$ cat config.mk
export PLATFORM = ihp-sg13g2
export DESIGN_NAME = mem_arbiter
export DESIGN_NICKNAME = d
export VERILOG_FILES = /design/src/rtl/mem_arbiter_pkg.sv /design/src/rtl/mem_arbiter_starve_cnt.sv /design/src/rtl/mem_arbiter.sv
export SDC_FILE = /design/constraint.sdc
export NUM_CORES = 1
export LEC_CHECK = 0
export BUFFER_PORTS_ARGS = -buffer_cell sg13g2_buf_4
export CAP_MARGIN = 20
export CORE_ASPECT_RATIO = 0.75
export CORE_MARGIN = 30
export CORE_UTILIZATION = 28
export CTS_BUF_LIST = sg13g2_buf_8
export CTS_CLUSTER_SIZE = 5
export DETAILED_ROUTE_END_ITERATION = 12
export SLEW_MARGIN = 30
export SYNTH_ARGS = -nofsm -noshare
export SYNTH_HDL_FRONTEND = slang
export SYNTH_SLANG_ARGS = --single-unit
$ cat constraint.sdc
create_clock -name clk -period 2.9 [get_ports clk]
set_input_delay 0.58 -clock clk [delete_from_list [all_inputs] [get_ports clk]]
set_output_delay 0.58 -clock clk [all_outputs]
set_load 0.02 [all_outputs]
$ cat src/rtl/mem_arbiter_pkg.sv
// ============================================================================
// Module : mem_arbiter_pkg
// Brief  : Shared types for the system RAM arbiter (states, port ids, tags).
// Rev    : 1.0  initial release
// ============================================================================
`default_nettype none

package mem_arbiter_pkg;

    localparam int WORD_W = 8;

    typedef logic [WORD_W-1:0] word_t;

    typedef enum logic {
        ARB  = 1'b0,
        LOCK = 1'b1
    } e_arb_state;

    typedef enum logic {
        PORT_CPU = 1'b0,
        PORT_DMA = 1'b1
    } e_arb_port;

    typedef struct packed {
        logic      valid;
        e_arb_port port;
    } rd_tag_t;

    function automatic logic [15:0] sat_inc16(input logic [15:0] val, input logic en);
        logic [15:0] res;
        res = val;
        if (en && (val != 16'hFFFF)) begin
            res = val + 16'd1;
        end
        return res;
    endfunction

endpackage

`default_nettype wire

$ cat src/rtl/mem_arbiter_starve_cnt.sv
// ============================================================================
// Module : mem_arbiter_starve_cnt
// Brief  : Saturating wait counter; flags when the wait reaches MAX cycles.
// Rev    : 1.0  initial release
// ============================================================================
`default_nettype none

module mem_arbiter_starve_cnt #(
    parameter int MAX   = 4,
    parameter int CNT_W = $clog2(MAX + 1)
) (
    input  logic clk,
    input  logic rst,
    input  logic i_inc,
    input  logic i_clr,
    output logic o_at_max
);

    localparam logic [CNT_W-1:0] CNT_MAX = CNT_W'(MAX);

    logic [CNT_W-1:0] cnt_q;
    logic [CNT_W-1:0] cnt_d;

    always_comb begin
        cnt_d = cnt_q;
        if (i_clr) begin
            cnt_d = '0;
        end else if (i_inc && (cnt_q != CNT_MAX)) begin
            cnt_d = cnt_q + CNT_W'(1);
        end
    end

    always_ff @(posedge clk or negedge rst) begin
        if (!rst) begin
            cnt_q <= '0;
        end else begin
            cnt_q <= cnt_d;
        end
    end

    assign o_at_max = (cnt_q == CNT_MAX);

endmodule

`default_nettype wire

$ cat src/rtl/mem_arbiter.sv
// ============================================================================
// Module : mem_arbiter
// Brief  : Single-port RAM arbiter between CPU (port 0) and loader/DMA (port 1)
//          with starvation forcing and port-1 burst lock.
// Config : MEM_ARB_STATS_EN adds stat_conflict / stat_p1_wait counters.
// Rev    : 1.0  initial release
// ============================================================================
`default_nettype none

module mem_arbiter
    import mem_arbiter_pkg::*;
#(
    parameter int ADDR_W     = 8,
    parameter int DATA_W     = 8,
    parameter int STARVE_MAX = 4,
    parameter int BURST_MAX  = 8
) (
    input  logic              clk,
    input  logic              rst,

    input  logic              p0_req,
    input  logic              p0_we,
    input  logic [ADDR_W-1:0] p0_addr,
    input  logic [DATA_W-1:0] p0_wdata,
    output logic              p0_gnt,
    output logic              p0_rvalid,
    output logic [DATA_W-1:0] p0_rdata,

    input  logic              p1_req,
    input  logic              p1_we,
    input  logic [ADDR_W-1:0] p1_addr,
    input  logic [DATA_W-1:0] p1_wdata,
    input  logic              p1_lock,
    output logic              p1_gnt,
    output logic              p1_rvalid,
    output logic [DATA_W-1:0] p1_rdata,

    output logic [ADDR_W-1:0] mem_addr,
    output logic              mem_wr_en,
    output logic [DATA_W-1:0] mem_wr_data,
    input  logic [DATA_W-1:0] mem_rd_data,

    output logic              p0_stall
`ifdef MEM_ARB_STATS_EN
    ,
    output logic [15:0]       stat_conflict,
    output logic [15:0]       stat_p1_wait
`endif
);

    localparam int                 BURST_W   = $clog2(BURST_MAX + 1);
    localparam logic [BURST_W-1:0] BURST_LIM = BURST_W'(BURST_MAX);

    e_arb_state        state_q;
    e_arb_state        state_d;
    logic [BURST_W-1:0] burst_q;
    logic [BURST_W-1:0] burst_d;
    rd_tag_t           tag_q;
    rd_tag_t           tag_d;
    logic [ADDR_W-1:0] addr_q;
    logic [ADDR_W-1:0] addr_d;
    logic [DATA_W-1:0] wdata_q;
    logic [DATA_W-1:0] wdata_d;

    logic gnt0_raw;
    logic gnt1_raw;
    logic gnt0;
    logic gnt1;
    logic p1_starved;

    mem_arbiter_starve_cnt #(
        .MAX (STARVE_MAX)
    ) u_starve (
        .clk      (clk),
        .rst      (rst),
        .i_inc    (p1_req & ~gnt1),
        .i_clr    (gnt1 | ~p1_req),
        .o_at_max (p1_starved)
    );

    // Leaving LOCK hands the exit cycle to port 0 only, so a held lock can
    // never exceed BURST_MAX back-to-back port 1 grants.
    always_comb begin
        state_d  = state_q;
        burst_d  = burst_q;
        gnt0_raw = 1'b0;
        gnt1_raw = 1'b0;
        case (state_q)
            ARB: begin
                if (p0_req && !p1_starved) begin
                    gnt0_raw = 1'b1;
                end else if (p1_req) begin
                    gnt1_raw = 1'b1;
                    if (p1_lock) begin
                        state_d = LOCK;
                        burst_d = BURST_W'(1);
                    end
                end
            end
            LOCK: begin
                if (p1_req && p1_lock && (burst_q < BURST_LIM)) begin
                    gnt1_raw = 1'b1;
                    burst_d  = burst_q + BURST_W'(1);
                end else begin
                    gnt0_raw = p0_req;
                    state_d  = ARB;
                    burst_d  = '0;
                end
            end
            default: begin
                state_d = ARB;
                burst_d = '0;
            end
        endcase
    end

    // Grants are combinational, so they are held off while reset is asserted.
    assign gnt0 = gnt0_raw & rst;
    assign gnt1 = gnt1_raw & rst;

    always_comb begin
        mem_addr    = addr_q;
        mem_wr_data = wdata_q;
        mem_wr_en   = 1'b0;
        if (gnt1) begin
            mem_addr    = p1_addr;
            mem_wr_data = p1_wdata;
            mem_wr_en   = p1_we;
        end else if (gnt0) begin
            mem_addr    = p0_addr;
            mem_wr_data = p0_wdata;
            mem_wr_en   = p0_we;
        end
        addr_d      = mem_addr;
        wdata_d     = mem_wr_data;
        tag_d.valid = (gnt0 & ~p0_we) | (gnt1 & ~p1_we);
        tag_d.port  = gnt1 ? PORT_DMA : PORT_CPU;
    end

    always_ff @(posedge clk or negedge rst) begin
        if (!rst) begin
            state_q <= ARB;
            burst_q <= '0;
            tag_q   <= '{valid: 1'b0, port: PORT_CPU};
            addr_q  <= '0;
            wdata_q <= '0;
        end else begin
            state_q <= state_d;
            burst_q <= burst_d;
            tag_q   <= tag_d;
            addr_q  <= addr_d;
            wdata_q <= wdata_d;
        end
    end

    assign p0_gnt    = gnt0;
    assign p1_gnt    = gnt1;
    assign p0_rvalid = tag_q.valid & (tag_q.port == PORT_CPU);
    assign p1_rvalid = tag_q.valid & (tag_q.port == PORT_DMA);
    assign p0_rdata  = p0_rvalid ? mem_rd_data : '0;
    assign p1_rdata  = p1_rvalid ? mem_rd_data : '0;
    assign p0_stall  = p0_req & ~gnt0 & rst;

`ifdef MEM_ARB_STATS_EN
    logic [15:0] conflict_q;
    logic [15:0] conflict_d;
    logic [15:0] p1_wait_q;
    logic [15:0] p1_wait_d;

    always_comb begin
        conflict_d = sat_inc16(conflict_q, p0_req & p1_req);
        p1_wait_d  = sat_inc16(p1_wait_q, p1_req & ~gnt1);
    end

    always_ff @(posedge clk or negedge rst) begin
        if (!rst) begin
            conflict_q <= '0;
            p1_wait_q  <= '0;
        end else begin
            conflict_q <= conflict_d;
            p1_wait_q  <= p1_wait_d;
        end
    end

    assign stat_conflict = conflict_q;
    assign stat_p1_wait  = p1_wait_q;
`endif

endmodule

`default_nettype wire

### After elaboration in Yosys (flattened, before gate mapping)

Index checks and enable logic that the tools add are counted.

| storage, ports and cells | value |
|---|---|
| logic and storage cells | 67 |
| output and inout bits | 38 |
| bits in registers | 26 |
| input bits | 47 |

| operators by class | value |
|---|---|
| bitwise gates (word level) | 18 |
| multiplexer cells | 27 |
| $add $sub $neg | 2 |
| $lt $le $gt $ge | 1 |
| reductions and logical operators | 7 |
| eq/ne operators | 5 |

Operators by type and width:

| cell | number |
|---|---|
| $mux W8 | 6 |
| $mux W4 | 4 |
| $mux W1 | 11 |
| $and A1 B1 Y1 | 9 |
| $pmux W4 S2 | 1 |
| $not A1 Y1 | 7 |
| $mux W3 | 2 |
| $ne A2 B2 Y1 const B | 3 |
| $pmux W1 S2 | 3 |
| $add A4 B1 Y4 const B | 1 |
| $logic_and A1 B1 Y1 | 4 |
| $lt A4 B4 Y1 const B | 1 |
| $add A3 B1 Y3 const B | 1 |
| $eq A3 B3 Y1 const B | 1 |
| $ne A3 B3 Y1 const B | 1 |
| $reduce_and A3 Y1 | 1 |
| $or A1 B1 Y1 | 2 |
| $reduce_bool A2 Y1 | 1 |
| $logic_not A1 Y1 | 1 |

### Longest topological paths before layout

Gate-level depths: netlist (run 1).

| logic depth | value |
|---|---|
| word-level depth | 11 |
| mapped depth | 6 |
| depth with buffers taken out | 5 |

### Modules after synthesis

Synthesis (run 1) repeated with hierarchy kept, for this count alone.

| unflattened totals | value |
|---|---|
| cells, all modules | 129 |
| area, all modules | 2525.6 um2 |

Modules (own cells, without submodules):

| module | cells each | area each (um2) | seq. area each (um2) | instances |
|---|---|---|---|---|
| mem_arbiter | 115 | 2271.6 | 1126.7 | 1 |
| mem_arbiter_starve_cnt | 14 | 254.0 | 147.0 | 1 |

### Worst setup path after synthesis (run 1)

No wires, ideal clock.

| timing path | value |
|---|---|
| kind | input -> output |
| from | input port p1_lock |
| to | output port mem_addr[3] |
| cell stages on the path | 6 |
| arrival time | 1.382 ns |
| setup slack | 0.938 ns |
| data required time | 2.320 ns |
| buffers on the path | 1 |
| cells stage by stage | nand2_1 > nor2_1 > nor3_1 > buf_2 > mux2_1 > mux2_1 |

| between the ends | value |
|---|---|
| word-level cells in the longest chain between the ends | 7 |

RTL lines:

| item | RTL line | source |
|---|---|---|
| start, declared | mem_arbiter.sv:33 | `input logic p1_lock,` |
| $logic_and A1 B1 Y1 (2 in series) | mem_arbiter.sv:101 | `if (p1_req && p1_lock && (burst_q < BURST_LIM)) begin` |
| $mux W1 | mem_arbiter.sv:101 |  |
| $pmux W1 S2 | mem_arbiter.sv:88 | `case (state_q)` |
| $and A1 B1 Y1 | mem_arbiter.sv:118 | `assign gnt0 = gnt0_raw & rst;` |
| via p0_gnt | mem_arbiter.sv:25 | `output logic p0_gnt,` |
| $mux W8 | mem_arbiter.sv:129 | `end else if (gnt0) begin` |
| $mux W8 | mem_arbiter.sv:125 | `if (gnt1) begin` |
| end, declared | mem_arbiter.sv:38 | `output logic [ADDR_W-1:0] mem_addr,` |

The timed path passes the listed nets, and every way through them passes these cells.

### Worst setup path in the final report (run 1)

| timing path | value |
|---|---|
| from | input port p1_req |
| to | output port mem_addr[5] |

| between the ends | value |
|---|---|
| word-level cells in the longest chain between the ends | 7 |

RTL lines:

| item | RTL line | source |
|---|---|---|
| start, declared | mem_arbiter.sv:29 | `input logic p1_req,` |
| $logic_and A1 B1 Y1 (2 in series) | mem_arbiter.sv:101 |  |
| $mux W1 | mem_arbiter.sv:101 |  |
| $pmux W1 S2 | mem_arbiter.sv:88 |  |
| $and A1 B1 Y1 | mem_arbiter.sv:118 |  |
| $mux W8 | mem_arbiter.sv:129 |  |
| $mux W8 * | mem_arbiter.sv:125 |  |

Every way passes the cells marked *; elsewhere a longest branch is shown, timed or not.

==> results.ini, run 1 <==
[setup_path]
cp.arrival_ps = 1760
crit_type = in -> out
required_ps = 2320
path_cells = buf_4 -> nand2_1 -> nor2_1 -> nor3_1 -> buf_1 -> mux2_1 -> mux2_1 -> buf_4
crit_slowest_cell = buf_1
cp-start-kind = primary input
end_kind = output pin
cp_max_fo = 8
cpPeakStageDelay_ps = 280

[grt]
grt_usage_pct = 4.088
grt_max_degree = 9
use_metal3_pct = 8.322
grt_pass1_wl_um = 10310
metal4_usage_pct = 0
grt.overflow.total = 0
grt-busiest-layer = Metal3
antenna_found_initial = 0
grt_pass1_vias = 1340
use_metal2_pct = 7.921

[routing]
first_pass_iters = 4
wl_metal2_um = 3052
vias = 1190
drc = 0
wl_um = 7233
postRouteAntennaNets = 0
drtIter0Drc = 30
wl_metal4_um = 9
via_per_inst = 5.336
wl_per_cell_um = 32.43
wl_metal3_um = 4171

[power]
sw_frac_of_total_pct = 19.26
powerDensity_nw_per_um2 = 262.2
switchingPower_w = 0.0001949
p_leak_nw = 330.9
seqPwrFrac_pct = 55.5
ir_drop_v = 0.002394
intPower_w = 0.0008168
comb_power_share_pct = 23.3
p_clk_share_pct = 21.1

[layout]
fin_nets = 270
area_growth_syn_to_layout_pct = 54.24
finish.utilization_pct = 44.82
layout_commonest_cell = buf_4
final_cell_mix = buf_4 (84), mux2_1 (30), dfrbpq_1 (26)
layout-drive-gt1-share_pct = 42.15
diodes = 0

[placed_design]
gp_congestion = 0.6194
port-buffer-count = 84
dpl.hpwl_um = 6385

[cts]
cts_sinks = 26
htree_levels = 2
clock-root-buffer = buf_8
cts_tree = built
clock_path_buffers = 2
cts_hold_buf = 0
ctsResizeCount = 0
cts.clk_slew.worst_paths_ps = 30
insertion_delay_ps = 140
postCtsSetupRepairBufs = 0
cts-buffers-inserted = 5

[synth]
synth-seq-cells = 26
syn_nets = 172
ys_types = 24
synthCells = 125
ys_warn_count = 1
yosys.area.top_type_share_pct = 50.91
synth_top_area_cell = dfrbpq_1
postSynthAreaPerCell_um2 = 20.02
synth_area_leaders = dfrbpq_1 (51%), mux2_1 (22%), and2_1 (6.2%)
syn_area_um2 = 2502
seq_area_frac_synth_pct = 50.91

[timing]
timing.final.crit_share_pct = 80.72
rsz0062_at_grt = no
worstMarginPinSlew_ps = 246.7
min_period_ps = 2341
slew_viol_final = 0
relSlewSlack_pct = 90.16
max_freq_mhz = 427.2
skew_ps = 1.669
drv_fanout = 0
hold_viol = 0
setup-tns-final_ps = 0
setup_viol = 0

[floorplan]
rows = 21
die-area_um2 = 24000
boundaryPins = 85
tap_cells = 0
die_h_um = 141.9
coreArea_um2 = 8611
initial_core_util_pct = 29.06
die_w_um = 169.2

[status]
status = finished clean

[worst_hold_path]
hold_class = reg -> reg

[job]
cap_viol_max_count = 0

[synth_stat cells (all sizes together)]
cell type and count:
mux2 32, dfrbpq 26, and2 17, o21ai 8
nand2 7, inv 6, buf 5, a21oi 4
nand2b 4, nor2 3, a21o 2, and3 2
nor2b 2, nor3 2, and4 1, nand3 1
or2 1, xnor2 1, xor2 1
[logic make-up (layout without fill, tap and decap cells)]
kind of cell / after synthesis / after routing / synth area share [%]
AOI/OAI and AO/OA: 14 / 14 / 5.366
and+or+nand+nor: 40 / 40 / 14.79
buffers and inverters: 11 / 109 / 4.423
muxes: 32 / 32 / 23.35
DFF: 26 / 26 / 50.91
xor gates and xnor gates: 2 / 2 / 1.160
[worst max-delay path, delay by kind of cell]
kind / cells / cell delay, ps
buffers and inverters: 3 / 450
and+or+nand+nor: 3 / 390
muxes: 2 / 350
[per-stage QoR]
step                       power, W  worst slack (ps)  hold WS, ps  area [um^2]  std cells
after floorplan           0.0006816             938.2        260.4         2502        125
after global placement    0.0008048             593.9        288.3         3730        216
after detailed placement  0.0008064             543.6        290.5         3730        216
after CTS                  0.001022             534.9        299.1         3859        223
after global routing       0.001051             421.3        311.7         3859        223
final                      0.001012             559.1        287.9         3859        223
[power by group through the flow]
stage | combinational (W) | sequential (W) | clock [W]
2_1_floorplan | 0.000120 | 0.000562 | 0
3_3_place_gp | 0.000238 | 0.000566 | 0
3_5_place_dp | 0.000240 | 0.000567 | 0
4_1_cts | 0.000241 | 0.000563 | 0.000219
5_1_grt | 0.000254 | 0.000566 | 0.000231
6_report | 0.000236 | 0.000562 | 0.000214
[layout make-up]
type	count	area (um^2)
clock buffers	5	117.9
flip-flops and latches	26	1274
multi-input cells	88	1118
inverters	6	32.66
repair buffers	96	1306
clock inverters	2	10.89
fillers	516	4752
[layer usage]
layer / share of wire, % / vias to the layer above
Metal3: 58 / 4
Metal5: 0 / -
Metal4: 0.12 / 0
Metal2: 42 / 545
Metal1: - / 641
[final timing paths]
| kind | from | to | slack [ps] | cells past startpoint |
|---|---|---|---|---|
| max reg2reg | state_q | wdata_q[5] | 1550 | 6 |
| max in group asynchronous | rst | addr_q[6] | 1770 | 3 |
| min reg2reg | burst_q[3] | burst_q[3] | 290 | 2 |
| min | burst_q[3] | burst_q[3] | 290 | 2 |
| max | p1_req | mem_addr[5] | 560 | 8 |
| min in group asynchronous | rst | burst_q[0] | 650 | 1 |
[state kept, by name, summed over array words and instances (netlist names)]
signal,cells
tag_q,2
addr_q,8
wdata_q,8
u_starve.cnt_q,3
burst_q,4
state_q,1
Note: power is estimated with default switching activity, not from simulation.
==> run 2: changes to the inputs <==
==> constraint.sdc (replaced) <==
create_clock -name clk -period 2.1 [get_ports clk]
set_input_delay 0.42 -clock clk [delete_from_list [all_inputs] [get_ports clk]]
set_output_delay 0.42 -clock clk [all_outputs]
set_load 0.02 [all_outputs]
==> run 2 against run 1 <==
Net effect: sequential cell count is the same; via count grew 1.2%; global-route usage is essentially flat; die area is the same; final cell count grew 0.45%; wire length grew 1.1%; worst setup slack lost 370 ps; design area grew 0.47%.
==> results.ini, run 2 (synthesis gave the netlist of run 1 again) <==
[floorplan]
die_w_um = 169.2  ; unchanged
coreArea_um2 = 8611  ; unchanged
initial_core_util_pct = 29.06  ; unchanged
boundaryPins = 85  ; unchanged
rows = 21  ; unchanged
tap_cells = 0  ; unchanged
die_h_um = 141.9  ; unchanged
die-area_um2 = 24000  ; unchanged

[status]
status = finished clean  ; unchanged

[timing]
skew_ps = 1.555  ; was 1.669 ps
max_freq_mhz = 522.0
rsz0062_at_grt = no  ; unchanged
hold_viol = 0  ; unchanged
slew_viol_final = 0  ; unchanged
setup-tns-final_ps = 0  ; unchanged
drv_fanout = 0  ; unchanged
relSlewSlack_pct = 90.02  ; was 90.16%
setup_viol = 0  ; unchanged
timing.final.crit_share_pct = 91.22
min_period_ps = 1916
worstMarginPinSlew_ps = 250.2  ; was 246.7 ps
worst_slack_ps = 184.4  ; was 559.1 ps

[worst_hold_path]
hold_class = reg -> reg  ; unchanged

[routing]
wl_metal3_um = 4308  ; was 4171 um
first_pass_iters = 3  ; was 4
via_per_inst = 5.375  ; was 5.336
wl_metal4_um = 18  ; was 9 um
wl_um = 7315  ; was 7233 um
wl_metal2_um = 2989  ; was 3052 um
drc = 0  ; unchanged
wl_per_cell_um = 32.66  ; was 32.43 um
postRouteAntennaNets = 0  ; unchanged
drtIter0Drc = 9  ; was 30
vias = 1204  ; was 1190

[grt]
grt_usage_pct = 4.125  ; was 4.088%
antenna_found_initial = 0  ; unchanged
grt_pass1_wl_um = 10270  ; was 10310 um
grt.overflow.total = 0  ; unchanged
grt_max_degree = 9  ; unchanged
grt_pass1_vias = 1346  ; was 1340

[setup_path]
end_kind = output pin  ; unchanged
cp_max_fo = 7  ; was 8
cp.arrival_ps = 1500  ; was 1760 ps
required_ps = 1680  ; was 2320 ps
cp-start-kind = primary input  ; unchanged
crit_type = in -> out  ; unchanged

[power]
p_leak_nw = 327.5  ; was 330.9 nW
p_clk_share_pct = 21.4  ; was 21.1%
intPower_w = 0.001129  ; was 0.0008168 W
comb_power_share_pct = 23.4  ; was 23.3%
powerDensity_nw_per_um2 = 361.9  ; was 262.2 nW/um^2
total_power_w = 0.001403  ; was 0.001012 W
switchingPower_w = 0.0002738  ; was 0.0001949 W
seqPwrFrac_pct = 55.3  ; was 55.5%
ir_drop_v = 0.004775  ; was 0.002394 V
sw_frac_of_total_pct = 19.51  ; was 19.26%

[layout]
finalInstanceArea_um2 = 3877  ; was 3859 um^2
finish.utilization_pct = 45.03  ; was 44.82%
area_growth_syn_to_layout_pct = 54.97  ; was 54.24%
layout-drive-gt1-share_pct = 43.30  ; was 42.15%
nFillCells = 520  ; was 516
largestRegisters = addr_q x8, wdata_q x8, burst_q x4  ; unchanged
layout_commonest_cell = buf_4  ; unchanged
final_cell_mix = buf_4 (85), mux2_1 (30), dfrbpq_1 (26)  ; was buf_4 (84), mux2_1 (30), dfrbpq_1 (26)
diodes = 0  ; unchanged
fin_nets = 271  ; was 270

[cts]
cts_sinks = 26  ; unchanged
ctsResizeCount = 0  ; unchanged
postCtsSetupRepairBufs = 0  ; unchanged
clock-root-buffer = buf_8  ; unchanged
cts.clk_slew.worst_paths_ps = 30  ; about the same
htree_levels = 2  ; unchanged
cts_tree = built  ; unchanged
clock_path_buffers = 2  ; unchanged
insertion_delay_ps = 140  ; about the same
cts-buffers-inserted = 5  ; unchanged
cts_hold_buf = 0  ; unchanged

[placed_design]
place_area_um2 = 3749  ; was 3730 um^2
port-buffer-count = 84  ; unchanged
dpl.hpwl_um = 6396  ; was 6385 um
gp_congestion = 0.6153  ; was 0.6194
dpl_worst_slack_ps = 164.1  ; was 543.6 ps

[job]
cap_viol_max_count = 0  ; unchanged

==> run 2: cell types whose count changed in the layout (fill, tap and decap cells not counted), sizes merged <==
cell	previous run	this run
buf	101	102
==> run 2: power by group through the flow <==
stage	clock (W)	sequential, W	combinational, W
2_1_floorplan	0	0.000776	0.000165
3_3_place_gp	0	0.000782	0.000330
3_5_place_dp	0	0.000782	0.000332
4_1_cts	0.000307	0.000776	0.000335
5_1_grt	0.000326	0.000780	0.000353
6_report	0.000300	0.000776	0.000328
==> run 2: path summary, 6_finish.rpt <==
check / start / endpoint / slack [ps] / depth (start not counted)
hold / removal: burst_q[3] / burst_q[3] / 290 / 2
setup reg to reg: u_starve.cnt_q[1] / addr_q[2] / 830 / 6
hold reg to reg: burst_q[3] / burst_q[3] / 290 / 2
setup / recovery: p1_req / mem_addr[7] / 180 / 8
min in group asynchronous: rst / u_starve.cnt_q[1] / 690 / 2
max in group asynchronous: rst / addr_q[3] / 930 / 4
==> run 2: per-layer routing <==
metal | global-route usage, % | up-vias | part of all wire [%]
Metal5 | 0 | - | 0
Metal1 | - | 642 | -
Metal4 | 0 | 0 | 0.25
Metal2 | 7.580 | 550 | 41
Metal3 | 8.714 | 12 | 59
==> run 2: worst max-delay path, stage by stage <==
cell     delay [ps]
buf_4            70
nand2_1          70
nor2_1           90
nor3_1          240
buf_4           210
mux2_1          170
mux2_2          150
buf_4            90
==> run 2: per-stage QoR <==
stage | hold WS [ps] | cells
4_1_cts | 288.0 | 224
3_3_place_gp | 273.4 | 217
2_1_floorplan | 260.4 | 125
6_report | 287.0 | 224
3_5_place_dp | 279.7 | 217
5_1_grt | 315.1 | 224
==> run 2: final cells by class <==
type	instances	area (um^2)	share of cell area [%]
Sequential cell	26	1274	32.85
Inverter	6	32.66	0.8423
Timing Repair Buffer	97	1325	34.16
Multi-Input combinational cell	88	1118	28.83
Clock buffer	5	117.9	3.042
Clock inverter	2	10.89	0.2808
==> run 3: changes to the inputs <==
--- a/config.mk
+++ b/config.mk
@@ -13,6 +13,7 @@
 export CTS_BUF_LIST = sg13g2_buf_8
 export CTS_CLUSTER_SIZE = 5
 export DETAILED_ROUTE_END_ITERATION = 12
+export SETUP_SLACK_MARGIN = 0.4
 export SLEW_MARGIN = 30
 export SYNTH_ARGS = -nofsm -noshare
 export SYNTH_HDL_FRONTEND = slang
==> run 3 against run 2 <==
Net effect: die area unchanged; via count increased by 3.5%; sequential cell count unchanged; wire length grew 3.5%; sequential power about the same; maximum frequency rose by 13%; critical path type unchanged; total power is 4.8% higher; count of clock-buffer cells in the layout is the same; clock skew about the same; first-iteration DRC count up 110%.
==> results.ini, run 3 (synthesis gave the netlist of run 1 again) <==
[cts]
cts-buffers-inserted = 5  ; unchanged
cts_tree = built  ; unchanged
htree_levels = 2  ; unchanged
clock_path_buffers = 2  ; unchanged
clock-root-buffer = buf_8  ; unchanged
insertion_delay_ps = 140  ; about the same
cts_sinks = 26  ; unchanged
cts.clk_slew.worst_paths_ps = 30  ; about the same

[placed_design]
placed_cells = 217  ; unchanged
dpl.hpwl_um = 6396  ; unchanged
dpl_worst_slack_ps = 164.1  ; unchanged
gp_congestion = 0.6153  ; unchanged
port-buffer-count = 84  ; unchanged

[status]
status = finished clean  ; unchanged

[timing]
setup-tns-final_ps = 0  ; unchanged
max_freq_mhz = 588.5  ; was 522.0 MHz
relSlewSlack_pct = 91.97  ; was 90.02%
min_period_ps = 1699  ; was 1916 ps
slew_viol_final = 0  ; unchanged
worst_slack_ps = 400.9  ; was 184.4 ps
hold_viol = 0  ; unchanged
whs_ps = 286.7  ; was 287.0 ps
worstMarginPinSlew_ps = 201.4  ; was 250.2 ps
timing.final.crit_share_pct = 80.91  ; was 91.22%
setup_viol = 0  ; unchanged
rsz0062_at_grt = yes  ; was no
skew_ps = 1.397  ; was 1.555 ps
drv_fanout = 0  ; unchanged

[routing]
wl_um = 7571  ; was 7315 um
wl_per_cell_um = 31.55  ; was 32.66 um
wl_metal2_um = 3268  ; was 2989 um
first_pass_iters = 4  ; was 3
routed.top_layer = Metal4  ; unchanged
vias = 1246  ; was 1204
via_per_inst = 5.192  ; was 5.375
drc = 0  ; unchanged
postRouteAntennaNets = 0  ; unchanged
wl_metal4_um = 12  ; was 18 um
wl_metal3_um = 4291  ; was 4308 um
drtIter0Drc = 19  ; was 9

[setup_path]
r2r_setup_slack_ps = 910  ; was 830 ps
cp.arrival_ps = 1280  ; was 1500 ps
r2r_start = u_starve.cnt_q[1]  ; unchanged
r2r-end = wdata_q[2]  ; was addr_q[2]
end_kind = output pin  ; unchanged
reg2reg_depth = 8  ; was 6
cp_max_fo = 6  ; was 7
cp-start-kind = primary input  ; unchanged
crit_type = in -> out  ; unchanged
required_ps = 1680  ; about the same

[floorplan]
die_w_um = 169.2  ; unchanged
die_h_um = 141.9  ; unchanged
initial_core_util_pct = 29.06  ; unchanged
boundaryPins = 85  ; unchanged
tap_cells = 0  ; unchanged
rows = 21  ; unchanged
die-area_um2 = 24000  ; unchanged
coreArea_um2 = 8611  ; unchanged

[grt]
antenna_found_initial = 0  ; unchanged
grt.overflow.total = 0  ; unchanged
grt_pass1_vias = 1352  ; was 1346
grt_pass1_wl_um = 10390  ; was 10270 um
grt_usage_pct = 4.162  ; was 4.125%
grt_max_degree = 9  ; unchanged

[layout]
layout_commonest_cell = buf_4  ; unchanged
diodes = 0  ; unchanged
multi_input_area_um2 = 1138  ; was 1118 um^2
fin_nets = 287  ; was 271
final_cells = 240  ; was 224
seq_area_um2 = 1276  ; was 1274 um^2
area_growth_syn_to_layout_pct = 71.65  ; was 54.97%
largestRegisters = addr_q x8, wdata_q x8, burst_q x4  ; unchanged
final_cell_mix = buf_4 (76), mux2_1 (30), dfrbpq_1 (25)  ; was buf_4 (85), mux2_1 (30), dfrbpq_1 (26)
finish.utilization_pct = 49.87  ; was 45.03%
nFillCells = 502  ; was 520
layout-drive-gt1-share_pct = 44.58  ; was 43.30%

[power]
powerDensity_nw_per_um2 = 342.5  ; was 361.9 nW/um^2
p_leak_nw = 310.8  ; was 327.5 nW
ir_drop_v = 0.004325  ; was 0.004775 V

[worst_hold_path]
min-delay-start = burst_q[3]  ; unchanged
hold_path_depth = 2  ; unchanged
hold_class = reg -> reg  ; unchanged
hold-path-endpoint = burst_q[3]  ; unchanged

[job]
cap_viol_max_count = 0  ; unchanged

run 3: cell types whose count changed in the layout (fill, tap and decap cells not counted), sizes merged:
cell	before	now
buf	102	118
run 3: layout make-up:
type / instances / area share, %
Multi-Input combinational cell: 88 / 26.49
Clock buffer: 5 / 2.746
Clock inverter: 2 / 0.2535
Inverter: 6 / 0.7605
Sequential cell: 26 / 29.70
Timing Repair Buffer: 113 / 40.05
run 3: power breakdown:
group / total (W) / switching, W / internal (W)
Combinational: 0.000396 / 0.000149 / 0.000247
Clock: 0.000298 / 0.000119 / 0.000179
Sequential: 0.000776 / 0.0000180 / 0.000758
Total: 0.00147 / 0.000286 / 0.00118
run 3: how the worst max path moves through the flow:
| stage | start | endpoint | slack [ps] | cells past startpoint |
|---|---|---|---|---|
| final | p1_req | mem_wr_data[2] | 400 | 9 |
| after global routing | p1_req | mem_wr_data[2] | 360 | 9 |
| after CTS | rst | mem_addr[7] | 400 | 8 |
| after floorplan | p1_lock | mem_addr[3] | 460 | 6 |
| after global placement | p1_req | mem_wr_data[5] | 230 | 8 |
| after detailed placement | p1_req | mem_addr[7] | 160 | 8 |
run 3: what timing repair did:
action / 4_1_cts / 5_1_grt
resized for setup: 14 / 18
pin swaps: 3 / 5
setup buffers: 4 / 12
hold buffers: 0 / 0
endpoints found under the setup margin: 18 / 17
run 3: per-layer routing:
layer	GRT usage, %	vias up
Metal1	-	675
Metal2	7.807	561
Metal3	8.670	10
Metal4	0	0
Metal5	0	-
run 3: critical path, cell delays in order:
cell and delay, ps:
buf_16 60, nand2_2 40, nor2_2 50, nor3_2 120, buf_8 120, buf_16 80, mux2_1 160, mux2_1 150
buf_8 100
run 3: per-stage QoR:
step	power (W)	area (um^2)
floorplan	0.0009413	2502
global placement	0.001112	3749
detailed placement	0.001114	3749
CTS	0.001430	3997
global route	0.001528	4295
finish	0.001471	4295
